**src/rtl/riscv_pipe_pkg.sv**
```systemverilog
// Shared pipeline constants: forwarding-mux select codes, x0 address and the
// destination-tracker entry carried through EX/MEM/WB.
package riscv_pipe_pkg;

  localparam int RV_REG_ADDR_W = 5;

  localparam logic [1:0] FWD_RF    = 2'b00;
  localparam logic [1:0] FWD_EXMEM = 2'b01;
  localparam logic [1:0] FWD_MEMWB = 2'b10;
  localparam logic [1:0] FWD_RSVD  = 2'b11;

  localparam logic [RV_REG_ADDR_W-1:0] REG_X0 = '0;

  typedef struct packed {
    logic                     v;
    logic [RV_REG_ADDR_W-1:0] rd;
    logic                     rw;
    logic                     mr;
  } trk_entry_t;

  // An entry only produces a forwardable value if it is live, writes, and is not x0.
  function automatic logic is_writer(trk_entry_t e);
    return e.v & e.rw & (e.rd != REG_X0);
  endfunction

endpackage

```
**src/rtl/fwd_hazard_unit_if.sv**
```systemverilog
// ID-stage request / EX-stage select bundle between the pipeline (master)
// and the forwarding/hazard unit (slave).
interface fwd_hazard_unit_if #(
  parameter int REG_ADDR_W = 5,
  parameter int CNT_W      = 32
);
  logic                  id_valid;
  logic [REG_ADDR_W-1:0] id_rs1;
  logic [REG_ADDR_W-1:0] id_rs2;
  logic                  id_use_rs1;
  logic                  id_use_rs2;
  logic [REG_ADDR_W-1:0] id_rd;
  logic                  id_regwrite;
  logic                  id_memread;
  logic                  ex_flush;
  logic [1:0]            fwd_a_sel;
  logic [1:0]            fwd_b_sel;
  logic                  stall;
  logic [CNT_W-1:0]      stall_count;

  modport master (
    output id_valid, id_rs1, id_rs2, id_use_rs1, id_use_rs2,
           id_rd, id_regwrite, id_memread, ex_flush,
    input  fwd_a_sel, fwd_b_sel, stall, stall_count
  );

  modport slave (
    input  id_valid, id_rs1, id_rs2, id_use_rs1, id_use_rs2,
           id_rd, id_regwrite, id_memread, ex_flush,
    output fwd_a_sel, fwd_b_sel, stall, stall_count
  );
endinterface

```
**src/rtl/hazard_dst_track.sv**
```systemverilog
// Three-entry EX/MEM/WB destination shift register; a bubble replaces the
// ID instruction on its way into EX.
module hazard_dst_track
  import riscv_pipe_pkg::*;
(
  input  logic       clk,
  input  logic       rst_n,
  input  logic       i_bubble,
  input  trk_entry_t i_id,
  output trk_entry_t o_ex,
  output trk_entry_t o_mem,
  output trk_entry_t o_wb
);

  localparam trk_entry_t BUBBLE = '0;

  trk_entry_t r_stage [3];

  always_ff @(posedge clk or negedge rst_n) begin
    if (!rst_n) begin
      r_stage[0] <= BUBBLE;
      r_stage[1] <= BUBBLE;
      r_stage[2] <= BUBBLE;
    end else begin
      r_stage[0] <= i_bubble ? BUBBLE : i_id;
      r_stage[1] <= r_stage[0];
      r_stage[2] <= r_stage[1];
    end
  end

  assign o_ex  = r_stage[0];
  assign o_mem = r_stage[1];
  assign o_wb  = r_stage[2];

endmodule

```
**src/rtl/fwd_hazard_unit.sv**
```systemverilog
// EX-stage forwarding selects and load-use stall for the 5-stage RV32 pipeline.
// Optional stall performance counter: define HAZARD_PERF_CNT_EN.
module fwd_hazard_unit
  import riscv_pipe_pkg::*;
#(
  parameter int REG_ADDR_W = RV_REG_ADDR_W,
  parameter int CNT_W      = 32
) (
  input  logic               clk,
  input  logic               rst_n,
  fwd_hazard_unit_if.slave   bus
);

  trk_entry_t            w_id;
  trk_entry_t            w_ex;
  trk_entry_t            w_mem;
  trk_entry_t            w_wb;
  logic                  w_stall;
  logic                  w_bubble;
  logic                  w_hit_ex;
  logic [REG_ADDR_W-1:0] w_rs1;
  logic [REG_ADDR_W-1:0] w_rs2;
  logic [1:0]            r_fwd_a_sel;
  logic [1:0]            r_fwd_b_sel;
  logic                  w_unused_wb;

  assign w_rs1 = bus.id_rs1;
  assign w_rs2 = bus.id_rs2;

  assign w_id.v  = bus.id_valid;
  assign w_id.rd = bus.id_rd;
  assign w_id.rw = bus.id_regwrite;
  assign w_id.mr = bus.id_memread;

  hazard_dst_track u_track (
    .clk      (clk),
    .rst_n    (rst_n),
    .i_bubble (w_bubble),
    .i_id     (w_id),
    .o_ex     (w_ex),
    .o_mem    (w_mem),
    .o_wb     (w_wb)
  );

  // WB producers reach ID through the register file, so only ex/mem are compared.
  assign w_unused_wb = ^{w_wb, w_mem.mr};

  function automatic logic [1:0] fwd_sel(logic use_rs, logic [REG_ADDR_W-1:0] rs,
                                         trk_entry_t ex, trk_entry_t mem);
    if (!use_rs)                         return FWD_RF;
    if (is_writer(ex)  && rs == ex.rd)   return FWD_EXMEM;
    if (is_writer(mem) && rs == mem.rd)  return FWD_MEMWB;
    return FWD_RF;
  endfunction

  assign w_hit_ex = (bus.id_use_rs1 && w_rs1 == w_ex.rd) ||
                    (bus.id_use_rs2 && w_rs2 == w_ex.rd);

  // A flush kills the consumer, so it overrides any load-use condition.
  assign w_stall  = bus.id_valid && !bus.ex_flush && is_writer(w_ex) && w_ex.mr && w_hit_ex;
  assign w_bubble = w_stall || bus.ex_flush || !bus.id_valid;

  always_ff @(posedge clk or negedge rst_n) begin
    if (!rst_n) begin
      r_fwd_a_sel <= FWD_RF;
      r_fwd_b_sel <= FWD_RF;
    end else begin
      r_fwd_a_sel <= w_bubble ? FWD_RF : fwd_sel(bus.id_use_rs1, w_rs1, w_ex, w_mem);
      r_fwd_b_sel <= w_bubble ? FWD_RF : fwd_sel(bus.id_use_rs2, w_rs2, w_ex, w_mem);
    end
  end

  assign bus.fwd_a_sel = r_fwd_a_sel;
  assign bus.fwd_b_sel = r_fwd_b_sel;
  assign bus.stall     = w_stall;

`ifdef HAZARD_PERF_CNT_EN
  logic [CNT_W-1:0] r_stall_count;

  always_ff @(posedge clk or negedge rst_n) begin
    if (!rst_n) begin
      r_stall_count <= '0;
    end else if (w_stall && (r_stall_count != {CNT_W{1'b1}})) begin
      r_stall_count <= r_stall_count + {{(CNT_W-1){1'b0}}, 1'b1};
    end
  end

  assign bus.stall_count = r_stall_count;
`else
  assign bus.stall_count = '0;
`endif

endmodule

```
**src/flat_wrapper.sv**
```systemverilog
// flat-port wrapper written by rule: the top's interface ports become plain ports
module fwd_hazard_unit_flat import riscv_pipe_pkg::*;
#(
  parameter int REG_ADDR_W = RV_REG_ADDR_W,
  parameter int CNT_W      = 32
)
  (clk, rst_n, bus_id_valid, bus_id_rs1, bus_id_rs2, bus_id_use_rs1, bus_id_use_rs2, bus_id_rd, bus_id_regwrite, bus_id_memread, bus_ex_flush, bus_fwd_a_sel, bus_fwd_b_sel, bus_stall, bus_stall_count);
  fwd_hazard_unit_if #(.REG_ADDR_W(REG_ADDR_W), .CNT_W(CNT_W)) bus_i ();
  input  logic clk;
  input  logic rst_n;
  input wire logic [$bits(bus_i.id_valid)-1:0] bus_id_valid;
  input wire logic [$bits(bus_i.id_rs1)-1:0] bus_id_rs1;
  input wire logic [$bits(bus_i.id_rs2)-1:0] bus_id_rs2;
  input wire logic [$bits(bus_i.id_use_rs1)-1:0] bus_id_use_rs1;
  input wire logic [$bits(bus_i.id_use_rs2)-1:0] bus_id_use_rs2;
  input wire logic [$bits(bus_i.id_rd)-1:0] bus_id_rd;
  input wire logic [$bits(bus_i.id_regwrite)-1:0] bus_id_regwrite;
  input wire logic [$bits(bus_i.id_memread)-1:0] bus_id_memread;
  input wire logic [$bits(bus_i.ex_flush)-1:0] bus_ex_flush;
  output wire logic [$bits(bus_i.fwd_a_sel)-1:0] bus_fwd_a_sel;
  output wire logic [$bits(bus_i.fwd_b_sel)-1:0] bus_fwd_b_sel;
  output wire logic [$bits(bus_i.stall)-1:0] bus_stall;
  output wire logic [$bits(bus_i.stall_count)-1:0] bus_stall_count;
  assign bus_i.id_valid = bus_id_valid;
  assign bus_i.id_rs1 = bus_id_rs1;
  assign bus_i.id_rs2 = bus_id_rs2;
  assign bus_i.id_use_rs1 = bus_id_use_rs1;
  assign bus_i.id_use_rs2 = bus_id_use_rs2;
  assign bus_i.id_rd = bus_id_rd;
  assign bus_i.id_regwrite = bus_id_regwrite;
  assign bus_i.id_memread = bus_id_memread;
  assign bus_i.ex_flush = bus_ex_flush;
  assign bus_fwd_a_sel = bus_i.fwd_a_sel;
  assign bus_fwd_b_sel = bus_i.fwd_b_sel;
  assign bus_stall = bus_i.stall;
  assign bus_stall_count = bus_i.stall_count;
  fwd_hazard_unit #(.REG_ADDR_W(REG_ADDR_W), .CNT_W(CNT_W)) u_core (.clk(clk), .rst_n(rst_n), .bus(bus_i));
endmodule
```
**config.mk**
```make
export PLATFORM = asap7
export DESIGN_NAME = fwd_hazard_unit_flat
export DESIGN_NICKNAME = d
export VERILOG_FILES = /design/src/rtl/riscv_pipe_pkg.sv /design/src/rtl/fwd_hazard_unit_if.sv /design/src/rtl/hazard_dst_track.sv /design/src/rtl/fwd_hazard_unit.sv /design/src/flat_wrapper.sv
export SDC_FILE = /design/constraint.sdc
export NUM_CORES = 1
export LEC_CHECK = 0
export ABC_AREA = 1
export BUFFER_PORTS_ARGS = -buffer_cell BUFx2_ASAP7_75t_R
export CAP_MARGIN = 20
export CELL_PAD_IN_SITES_DETAIL_PLACEMENT = 0
export CELL_PAD_IN_SITES_GLOBAL_PLACEMENT = 2
export CORE_MARGIN = 0.75
export CORE_UTILIZATION = 36
export CORNER = WC
export CTS_CLUSTER_SIZE = 8
export DETAILED_ROUTE_END_ITERATION = 12
export PLACE_DENSITY_LB_ADDON = 0.12
export SYNTH_ARGS = -nofsm -noshare
export SYNTH_HDL_FRONTEND = slang
export SYNTH_HIERARCHICAL = 1
export SYNTH_MINIMUM_KEEP_SIZE = 0
export SYNTH_SLANG_ARGS = --single-unit
```
**constraint.sdc**
```tcl
# times in ps, capacitances in fF
create_clock -name clk -period 716 [get_ports clk]
set_input_delay 71.6 -clock clk [delete_from_list [all_inputs] [get_ports clk]]
set_output_delay 71.6 -clock clk [all_outputs]
set_load 10 [all_outputs]
```
**asap7_excerpts/config.mk**
```make
# Excerpt of asap7/config.mk
# A value set with ?= is a default, which the design's own settings replace.
export DONT_USE_CELLS          = *x1p*_ASAP7* *xp*_ASAP7*
export DONT_USE_CELLS          += SDF* ICG*
export MIN_ROUTING_LAYER       ?= M2
export MIN_CLK_ROUTING_LAYER   ?= M4
export MAX_ROUTING_LAYER       ?= M7
```
**asap7_excerpts/tech.lef**
```lef
# Excerpt of asap7/lef/asap7_tech_1x_201209.lef
LAYER M2
  TYPE ROUTING ;
  DIRECTION HORIZONTAL ;
  WIDTH 0.018 ;
  PITCH 0.045 0.036 ;
END M2
LAYER M3
  TYPE ROUTING ;
  DIRECTION VERTICAL ;
  PITCH 0.036 ;
  WIDTH 0.018 ;
END M3
LAYER M4
  TYPE ROUTING ;
  DIRECTION HORIZONTAL ;
  PITCH 0.048 ;
  WIDTH 0.024 ;
END M4
LAYER M5
  TYPE ROUTING ;
  DIRECTION VERTICAL ;
  PITCH 0.048 ;
  WIDTH 0.024 ;
END M5
LAYER M6
  TYPE ROUTING ;
  DIRECTION HORIZONTAL ;
  PITCH 0.064 ;
  WIDTH 0.032 ;
END M6
LAYER M7
  TYPE ROUTING ;
  DIRECTION VERTICAL ;
  PITCH 0.064 ;
  WIDTH 0.032 ;
  TYPE ROUTING ;
  DIRECTION VERTICAL ;
END M7
# Excerpt of asap7/lef/asap7sc7p5t_28_R_1x_220121a.lef
SITE asap7sc7p5t
  CLASS CORE ;
  SIZE 0.054 BY 0.270 ;
END asap7sc7p5t
```
**asap7_excerpts/setRC.tcl**
```tcl
# Excerpt of asap7/setRC.tcl
# Resistance in kohm and capacitance in fF, per um of wire. Final timing uses extracted values instead.
set_layer_rc -layer M2 -resistance 4.62311E-02 -capacitance 1.84542E-01
set_layer_rc -layer M3 -resistance 3.63251E-02 -capacitance 1.53955E-01
set_layer_rc -layer M4 -resistance 2.03083E-02 -capacitance 1.89434E-01
set_layer_rc -layer M5 -resistance 1.93005E-02 -capacitance 1.71593E-01
set_layer_rc -layer M6 -resistance 1.18619E-02 -capacitance 1.76146E-01
set_layer_rc -layer M7 -resistance 1.25311E-02 -capacitance 1.47030E-01
set_wire_rc -signal -resistance 3.23151E-02 -capacitance 1.73323E-01
set_wire_rc -clock -resistance 5.13971E-02 -capacitance 1.44549E-01
```
**asap7_excerpts/cells.lib**
```liberty
/* An excerpt, not the whole library; the values are those that the flow read. Cells: for some kinds
   of gate, the type with the most total area after synthesis (run 1). It also covers part of the
   worst setup path after synthesis (run 1). Delay tables are given for some arcs of that path. Of
   an arc's conditions, only those that set its delay on the path are kept. Units and nominal
   conditions, the same in each file, are given once. Everything else is left out. */
/* asap7/lib/NLDM/asap7sc7p5t_INVBUF_RVT_SS_nldm_220122.lib.gz */
library (asap7sc7p5t_INVBUF_RVT_SS_nldm_211120) {
  delay_model : table_lookup;
  capacitive_load_unit (1,ff);
  leakage_power_unit : "1pW";
  time_unit : "1ps";
  voltage_unit : "1V";
  input_threshold_pct_fall : 50;
  input_threshold_pct_rise : 50;
  nom_temperature : 100;
  nom_voltage : 0.63;
  output_threshold_pct_fall : 50;
  output_threshold_pct_rise : 50;
  slew_lower_threshold_pct_fall : 10;
  slew_lower_threshold_pct_rise : 10;
  slew_upper_threshold_pct_fall : 90;
  slew_upper_threshold_pct_rise : 90;
  operating_conditions (PVT_0P63V_100C) {
    process : 1;
    temperature : 100;
    voltage : 0.63;
  }
  lu_table_template (delay_template_7x7_x1) {
    variable_1 : input_net_transition;
    variable_2 : total_output_net_capacitance;
  }
  cell (BUFx2_ASAP7_75t_R) {
    area : 0.0729;
    leakage_power () {
      value : 1885.9;
    }
    pin (Y) {
      direction : output;
      function : "A";
    }
    pin (A) {
      direction : input;
      capacitance : 0.5065;
    }
  }
  cell (INVx1_ASAP7_75t_R) {
    area : 0.04374;
    leakage_power () {
      value : 707.158;
    }
    pin (Y) {
      direction : output;
      function : "!A";
      timing () {
        related_pin : "A";
        timing_sense : negative_unate;
        timing_type : combinational;
        cell_rise (delay_template_7x7_x1) {
          index_1 ("5, 10, 20, 40, 80, 160, 320");
          index_2 ("0.72, 1.44, 2.88, 5.76, 11.52, 23.04, 46.08");
          values ( \
            "9.93603, 14.6233, 23.8787, 42.3144, 79.1168, 152.711, 299.817", \
            "11.7055, 16.4251, 25.6911, 44.1006, 80.8881, 154.471, 301.598", \
            "15.21, 20.0288, 29.3156, 47.7034, 84.4857, 158.116, 305.027", \
            "20.1677, 26.8262, 36.9058, 55.3468, 92.0173, 165.379, 312.396", \
            "26.7299, 36.0015, 49.924, 70.5385, 107.323, 180.453, 327.172", \
            "35.0102, 47.861, 67.3146, 96.2208, 137.845, 211.234, 357.597", \
            "45.5214, 63.2034, 89.6068, 130.32, 188.379, 272.288, 419.513" \
          );
        }
      }
    }
    pin (A) {
      direction : input;
      capacitance : 0.578766;
    }
  }
}
/* asap7/lib/NLDM/asap7sc7p5t_SEQ_RVT_SS_nldm_220123.lib */
library (asap7sc7p5t_SEQ_RVT_SS_nldm_220123) {
  lu_table_template (delay_template_7x7) {
    variable_1 : input_net_transition;
    variable_2 : total_output_net_capacitance;
  }
  cell (DFFASRHQNx1_ASAP7_75t_R) {
    area : 0.37908;
    leakage_power () {
      value : 4004.39;
    }
    pin (QN) {
      direction : output;
      function : "IQN";
      timing () {
        related_pin : "CLK";
        timing_sense : non_unate;
        timing_type : rising_edge;
        cell_fall (delay_template_7x7) {
          index_1 ("5, 10, 20, 40, 80, 160, 320");
          index_2 ("0.72, 1.44, 2.88, 5.76, 11.52, 23.04, 46.08");
          values ( \
            "80.3453, 89.6984, 103.894, 124.444, 157.11, 215.258, 327.35", \
            "82.1774, 91.5516, 105.75, 126.286, 158.988, 217.08, 329.112", \
            "85.879, 95.2297, 109.433, 129.978, 162.66, 220.817, 332.963", \
            "92.7843, 102.134, 116.347, 136.878, 169.595, 227.733, 339.94", \
            "103.8, 113.186, 127.4, 147.952, 180.674, 238.76, 350.848", \
            "119.48, 128.851, 143.06, 163.615, 196.357, 254.443, 366.515", \
            "141.763, 151.05, 165.217, 185.76, 218.484, 276.574, 388.898" \
          );
        }
      }
    }
    pin (CLK) {
      direction : input;
      capacitance : 0.433982;
    }
    pin (D) {
      direction : input;
      capacitance : 0.527811;
    }
    pin (RESETN) {
      direction : input;
      capacitance : 0.704025;
    }
    pin (SETN) {
      direction : input;
      capacitance : 1.02641;
    }
    ff (IQN,IQNN) {
      clear : "!SETN";
      clocked_on : "CLK";
      next_state : "!D";
      preset : "!RESETN";
    }
  }
}
/* asap7/lib/NLDM/asap7sc7p5t_SIMPLE_RVT_SS_nldm_211120.lib.gz */
library (asap7sc7p5t_SIMPLE_RVT_SS_nldm_211120) {
  lu_table_template (delay_template_7x7_x1) {
    variable_1 : input_net_transition;
    variable_2 : total_output_net_capacitance;
  }
  cell (XNOR2x2_ASAP7_75t_R) {
    area : 0.16038;
    leakage_power () {
      value : 3279.96;
    }
    pin (Y) {
      direction : output;
      function : "(A * B) + (!A * !B)";
    }
    pin (A) {
      direction : input;
      capacitance : 0.902191;
    }
    pin (B) {
      direction : input;
      capacitance : 0.858791;
    }
  }
  cell (XOR2x2_ASAP7_75t_R) {
    area : 0.16038;
    pin (Y) {
      direction : output;
      function : "(A * !B) + (!A * B)";
      timing () {
        related_pin : "A";
        timing_sense : negative_unate;
        timing_type : combinational;
        when : "B";
        cell_fall (delay_template_7x7_x1) {
          index_1 ("5, 10, 20, 40, 80, 160, 320");
          index_2 ("1.44, 2.88, 5.76, 11.52, 23.04, 46.08, 92.16");
          values ( \
            "38.7951, 43.399, 51.1215, 65.4674, 93.5246, 149.313, 260.811", \
            "40.4093, 44.889, 52.5975, 66.9398, 94.9913, 150.843, 262.336", \
            "43.435, 47.949, 55.7055, 70.0696, 98.0914, 153.939, 265.452", \
            "48.8812, 53.4077, 61.191, 75.5377, 103.569, 159.415, 270.929", \
            "56.2571, 60.7803, 68.5184, 82.8965, 110.904, 166.744, 278.239", \
            "66.4639, 71.0301, 78.7995, 93.1583, 121.203, 176.993, 288.514", \
            "80.2019, 84.8317, 92.7262, 107.144, 135.201, 191.003, 302.483" \
          );
        }
      }
    }
    pin (A) {
      direction : input;
      capacitance : 0.847255;
    }
    pin (B) {
      direction : input;
      capacitance : 0.901156;
    }
  }
}
```
Cells and area after synthesis (run 1), for the excerpt's cell types --
Instances and area:
- DFFASRHQNx1 | number 28, area of all instances 10.614 um^2
- BUFx2 | number 32, area of all instances 2.333 um^2
- INVx1 | number 39, area of all instances 1.706 um^2
- XNOR2x2 | number 10, area of all instances 1.604 um^2
- XOR2x2 | number 10, area of all instances 1.604 um^2
- types not in the excerpt (16) | number 45, area of all instances 6.240 um^2
- total | number 164, area of all instances 24.101 um^2

Cell delays on the worst setup path before layout (run 1) --
OpenSTA, ideal clock, no wires.
Start of the path: kind register to register, clock arrival at the launching flip-flop 0.0 ps
Arc by arc:
- DFFASRHQNx1 | pins CLK -> QN, edges rise -> fall, input slew 0.0 ps, fanout 1, load capacitance 0.58 fF, cell delay 76.7 ps
- INVx1 | pins A -> Y, edges fall -> rise, input slew 33.1 ps, fanout 4, load capacitance 3.32 fF, cell delay 37.1 ps
- XOR2x2 | pins A -> Y, edges rise -> fall, input slew 53.7 ps, fanout 1, load capacitance 2.44 fF, cell delay 54.5 ps
- NOR3x2 | pins B -> Y, edges fall -> rise, input slew 23.9 ps, fanout 2, load capacitance 3.67 fF, cell delay 29.3 ps
- NAND3x2 | pins A -> Y, edges rise -> fall, input slew 39.9 ps, fanout 2, load capacitance 1.97 fF, cell delay 20.0 ps
- AOI21x1 | pins A1 -> Y, edges fall -> rise, input slew 24.0 ps, fanout 4, load capacitance 13.39 fF, cell delay 100.2 ps
- OR2x6 | pins B -> Y, edges rise -> rise, input slew 195.9 ps, fanout 1, load capacitance 2.18 fF, cell delay 74.8 ps
- BUFx12f | pins A -> Y, edges rise -> rise, input slew 22.3 ps, fanout 8, load capacitance 14.07 fF, cell delay 32.6 ps
- NOR2x2 | pins A -> Y, edges rise -> fall, input slew 24.3 ps, fanout 1, load capacitance 0.52 fF, cell delay 16.2 ps
End of the path: arrival time 441.4 ps, required time 704.0 ps, path slack 262.6 ps

==> results.md, run 1 <==
- Largest net degree at the start of global routing: 20
- Starting DRT DRC Count: 20
- # fillers: 295
- Post-CTS Setup Inserts: 0
- Die height: roughly 9.0 um
- Vias: 1065
- WP data arrival: 437 ps
- GR Util M2: 0.08925
- Hold_buf cts: 0
- DRC: 0
- Slowest stage cell, crit path: DFFASRHQNx1
- Sum of buffers and inverters on the critical path: 2
- CORE AREA: 54.33 um^2
- Worst Path Max Fanout: 4
- GRT overflow: 0
- # rows: 27
- Max cap viols: 0
- Syn Inst Count: 146
- Status: completed
- Die Span X: 9.008 um
- Slew @ Worst Pin: 130.5 ps
- Worst-Skew Late Latency: 70 ps
- Worst EP required: approximately 640 ps
- Clk sinks: 19
- H-tree depth: 1
- Most used routing layer: M3
- Clock transition at path regs: 57 ps
- Worst r2r src: u_core/u_track/o_ex[2]$_DFF_PN0_
- Setup TNS: 0 ps
- Vias per inst: 4.329
- Router iterations before antenna repair: 2
- GRT Total Usage: 0.04807
- Worst R2R Path Depth: 7
- M4 GRT Util: 0.02087
- Final HPWL DP: 265.5 um
- First-pass GRT wire length: 474 um
- CP startpoint: u_core/u_track/o_ex[2]$_DFF_PN0_
- Mapped Area: 20.30 um^2
- Avg WL per Cell: about 1.2 um
- Num CTS Buffers: 3
- PwrDens: 2091 nW/um^2
- Port-buffer cells: 27
- CP startpoint kind: flop
- Max Slew Vio Count: 0
- R2r endpoint: u_core/u_track/o_ex[5]$_DFF_PN0_
- Die area: 81.14 um^2
- CP peak stage delay: 96 ps
- Reg2reg setup slack: 313 ps
- WL M4: approximately 24 um
- Crit share post-route: 0.7108
- Fin crit period: 508.9 ps
- Share of post-route cells with drive strength above 1: 0.3490
- Util after Layout: 0.4353
- Initial core utilization: 0.3736
- ANT cells: 0
- WL final: between 200 and 300 um
- Final Hold Vio Count: 0
- Yosys warns: 34
- Final setup fails: 0
- GP Congestion: about 0.52
- Crit. End Element: primary output
- P&R area growth vs syn: 16.53%
- Hold Crit Class: input pin to async pin
- CTS resizes: 0
- Synth Area per Inst: roughly 0.14 um^2
- Clock Root Buffer: BUFx2
- Top Ports: 60
- Fmax: 1965 MHz
- Worst slew margin: 0.5922
- Clk_skew: 7.851 ps
- M3 capacity usage during global routing: 0.09043
- Critical path type: flop to primary output
- Vias in the first global route: 1113
- CTS Buffer Depth: 2
- CTS tree: built
- M3 Wirelength: 127 um
- Nets: around 220
- Maximum VDD drop: approximately 650 uV
- RSZ-0062 raised after global routing: no
- Worst-path cell chain: INVx1 > XOR2x2 > NOR2x1 > NAND3x1 > AOI21x1 > BUFx2
- Crit-path leading delay family: buffers and inverters
- Antenna Nets Post-Route: 0
- M2 Wirelength: 98 um
- Leakage: approximately 0.18 uW
## stage by stage
| step | instances | setup slack, ps | instance area [um^2] | hold slack [ps] | total power (uW) |
|---|---|---|---|---|---|
| after floorplan | 194 | 262.6 | 22.39 | 43.35 | 37.38 |
| after global routing | 246 | 183.0 | 23.65 | 7.729 | 51.55 |
| after CTS | 246 | 200.0 | 23.65 | 8.167 | 49.96 |
| final | 246 | 207.1 | 23.65 | 7.872 | 49.45 |
| after detailed placement | 242 | 292.2 | 23.34 | 73.77 | 37.84 |
| after global placement | 242 | 293.3 | 23.34 | 72.25 | 37.77 |
## flip-flops by register name (all words and copies together) (netlist names)
register and count:
u_core/u_track/o_ex 8, u_core/u_track/o_mem 7, u_core/bus.fwd_a_sel 2, u_core/bus.fwd_b_sel 2
## worst max-delay path by stage
| stage | end | slack, ps | cells past startpoint |
|---|---|---|---|
| 2_1_floorplan | u_core/u_track/o_ex[0]$_DFF_PN0_ | 263 | 8 |
| 3_3_place_gp | bus_stall | 293 | 6 |
| 3_5_place_dp | bus_stall | 292 | 6 |
| 4_1_cts | bus_stall | 200 | 6 |
| 5_1_grt | bus_stall | 183 | 6 |
| 6_report | bus_stall | 207 | 6 |
## report_power, final
| part | leakage (uW) | internal [uW] | switching (uW) |
|---|---|---|---|
| clock network | 0.00424 | 3.97 | 8.15 |
| registers | 0.0368 | 15.7 | 0.195 |
| logic | 0.137 | 5.64 | 15.6 |
| total | 0.178 | 25.3 | 23.9 |
## layout make-up
class,instances,area (um^2),area share
multi-input cells,61,9.054,0.3829
flip-flops and latches,19,7.203,0.3046
tie cells,51,2.231,0.09433
repair buffers,27,1.968,0.08323
well taps,54,1.575,0.06658
inverters,30,1.312,0.05549
clock buffers,3,0.2187,0.009248
clock inverters,1,0.08748,0.003699
## cells in the final DEF (no fill, tap or decap)
cell         count
AOI21x1          2
NAND3x2          1
OR2x2            1
NOR2x1           4
BUFx2           30
AND2x2           2
INVx4            1
NOR2x2           9
TIEHIx1         19
DFFASRHQNx1     19
XNOR2x2         10
NAND3x1          8
OR3x1            2
NOR3x2           2
NOR3x1           5
NAND2x1          3
OAI21x1          1
TIELOx1         32
OR2x6            1
INVx1           30
XOR2x2          10
## metal layers
layer,up-vias,part of all wire
M1,431,-
M2,525,0.34
M3,68,0.43
M4,41,0.082
M5,0,0.14
M6,0,0
M7,-,0
No activity file was read; power rests on OpenSTA's default activity.
==> inputs of run 2 (changes only) <==
--- a/config.mk
+++ b/config.mk
@@ -11,7 +11,7 @@
 export CELL_PAD_IN_SITES_DETAIL_PLACEMENT = 0
 export CELL_PAD_IN_SITES_GLOBAL_PLACEMENT = 2
 export CORE_MARGIN = 0.75
-export CORE_UTILIZATION = 36
+export CORE_UTILIZATION = 33
 export CORNER = WC
 export CTS_CLUSTER_SIZE = 8
 export DETAILED_ROUTE_END_ITERATION = 12
==> constraint.sdc (replaced) <==
# times in ps, capacitances in fF
create_clock -name clk -period 470 [get_ports clk]
set_input_delay 47 -clock clk [delete_from_list [all_inputs] [get_ports clk]]
set_output_delay 47 -clock clk [all_outputs]
set_load 10 [all_outputs]
==> run 2 against run 1 <==
Net effect:
- combinational power increased by 57%
- sequential power increased by 53%
- flip-flop and latch count unchanged
- routed wire length increased by 8.6%
- final cell count increased by 4.9%
- hold slack got worse by 0.68 ps
- critical path depth unchanged
==> results.md, run 2 (synthesized netlist as in run 1, its figures left out) <==
- WL M4: 23 um (-4.2%)
- DRC: 0 (unchanged)
- GRT Total Usage: 0.04743 (-0.0006460)
- Multi-input combinational cell area: 9.054 um^2 (unchanged)
- Vias in the first global route: 1091 (-2.0%)
- Initial core utilization: 0.3428 (-0.03074)
- Most common cell after layout, fill and taps aside: BUFx2
- H-tree depth: 1 (unchanged)
- Worst-Skew Late Latency: 69 ps (about the same)
- Crit-path leading delay family: flip-flops
- Antenna Nets Post-Route: 0 (unchanged)
- Top Ports: 60 (unchanged)
- WP data arrival: 395 ps (-42 ps)
- Worst R2R Path Depth: 8 (+1)
- First-pass GRT wire length: 505 um (+6.5%)
- CTS tree: built
- P&R area growth vs syn: 21.34%
- Worst-path cell chain: INVx1 > NOR3x1 > AOI21x1 > NAND3x1 > AOI21x1 > BUFx6f
- Hold Crit Class: input pin to async pin
- Leakage: 0.1961 uW (+10%)
- R2r endpoint: u_core/u_track/o_ex[5]$_DFF_PN0_
- Util after Layout: 0.4160 (-0.01931)
- Fmax: 2262 MHz
- Largest net degree at the start of global routing: 20 (unchanged)
- CP startpoint: u_core/u_track/o_ex[6]$_DFF_PN0_
- Register Area: 7.203 um^2 (unchanged)
- # fillers: 319 (+8.1%)
- Die area: 87.27 um^2 (+7.6%)
- Avg WL per Cell: 1.229 um (+3.5%)
- Router iterations before antenna repair: 2 (unchanged)
- # rows: 28 (+3.7%)
- Crit. End Element: primary output
- ANT cells: 0 (unchanged)
- Top cell by count, worst path: AOI21x1
- Final Instance Count excl. Fillers: 258 (+4.9%)
- Clock transition at path regs: 54 ps (-3 ps)
- Final Hold Vio Count: 0 (unchanged)
- Vias: 1099 (+3.2%)
- Crit share post-route: 0.9405
- Num CTS Buffers: 3 (unchanged)
- Maximum VDD drop: 859.2 uV (+33%)
- Clk_skew: 6.683 ps (-1.168 ps)
- WL final: 317 um (+8.6%)
- Fin crit period: 442.0 ps
- Die Span X: 9.342 um (+3.7%)
- Max cap viols: 0 (unchanged)
- Share of post-route cells with drive strength above 1: 0.3812 (+0.03223)
- CTS Buffer Depth: 2 (unchanged)
- Vias per inst: 4.260 (-1.6%)
- Max Slew Vio Count: 0 (unchanged)
- Clock Root Buffer: BUFx2
- Starting DRT DRC Count: 14 (-30%)
- Slew @ Worst Pin: 131.9 ps (+1.411 ps)
- Nets: 226 (+4.6%)
- Final Cell Area: 24.63 um^2 (+4.1%)
- Sum of buffers and inverters on the critical path: 2 (unchanged)
- GRT overflow: 0 (unchanged)
- Clk sinks: 19 (unchanged)
- Port-buffer cells: 27 (unchanged)
- Most frequent cells in the layout: BUFx2, TIELOx1, INVx1
- Final HPWL DP: 278.2 um (+4.8%)
- Cell Area, Placed: 23.40 um^2 (+0.25%)
- Worst EP required: 423 ps (-221 ps)
- Slowest stage cell, crit path: DFFASRHQNx1
- M2 Wirelength: 116 um (+18%)
- CP peak stage delay: 95 ps (about the same)
- CORE AREA: 59.19 um^2 (+9.0%)
- M3 Wirelength: 142 um (+12%)
- Placed cell count: 244 (+0.83%)
- Setup TNS: 0 ps (unchanged)
- Critical path type: flop to primary output
- Final setup fails: 0 (unchanged)
- Die height: 9.342 um (+3.7%)
- Worst Path Max Fanout: 4 (unchanged)
- Reg2reg setup slack: 44 ps (-269 ps)
- RSZ-0062 raised after global routing: no
- Worst r2r src: u_core/u_track/o_ex[6]$_DFF_PN0_
- CP startpoint kind: flop
- GP Congestion: 0.5175 (about the same)
- PwrDens: 3324 nW/um^2 (+59%)
- Status: completed
- Worst slew margin: 0.5878 (-0.004411)
- Max reg flops: 8 (unchanged)
==> run 2: changes by cell type in the layout (fill, tap and decap cells not counted), sizes merged <==
cell	change
BUF	+11
INV	-1
==> run 2: timing repair <==
action	4_1_cts	5_1_grt
hold buffers	9	0
hold endpoints to repair	27	0
setup endpoints to repair	1	0
setup buffers	1	0
gates resized for setup	3	0
==> run 2: cell type report <==
class / count / area share
tie: 51 / 0.09059
timing repair buffer: 37 / 0.1125
inverter: 30 / 0.05329
tap: 56 / 0.06631
sequential: 19 / 0.2925
multi-input combinational: 61 / 0.3677
clock buffer: 4 / 0.01717
==> run 2: metrics by stage <==
stage	setup slack, ps	hold slack [ps]	total power [uW]
finish	27.96	7.197	81.86
CTS	23.78	10.42	82.52
detailed placement	63.70	75.33	57.55
global route	5.464	9.702	85.29
global placement	64.57	73.37	57.52
floorplan	16.63	18.75	56.83
==> run 2: where the power goes <==
part	internal, uW	total [uW]	leakage [uW]	switching [uW]
Sequential	23.9	24.3	0.0368	0.304
Clock	12.1	24.1	0.00707	12.0
Combinational	9.33	33.5	0.152	24.0
==> run 2: how the worst max path moves through the flow <==
stage / to / slack [ps] / cells past startpoint
2_1_floorplan: u_core/u_track/o_ex[0]$_DFF_PN0_ / 17 / 8
3_5_place_dp: bus_stall / 64 / 6
6_report: bus_stall / 28 / 6
4_1_cts: bus_stall / 24 / 6
5_1_grt: bus_stall / 5 / 6
3_3_place_gp: bus_stall / 65 / 6
==> run 2: layer usage <==
layer,track usage,part of all wire,up-vias
M1,-,-,450
M2,0.09585,0.37,535
M3,0.08520,0.45,75
M4,0.01783,0.073,39
M5,0.03636,0.11,0
M6,0,0,0
M7,0,0,-
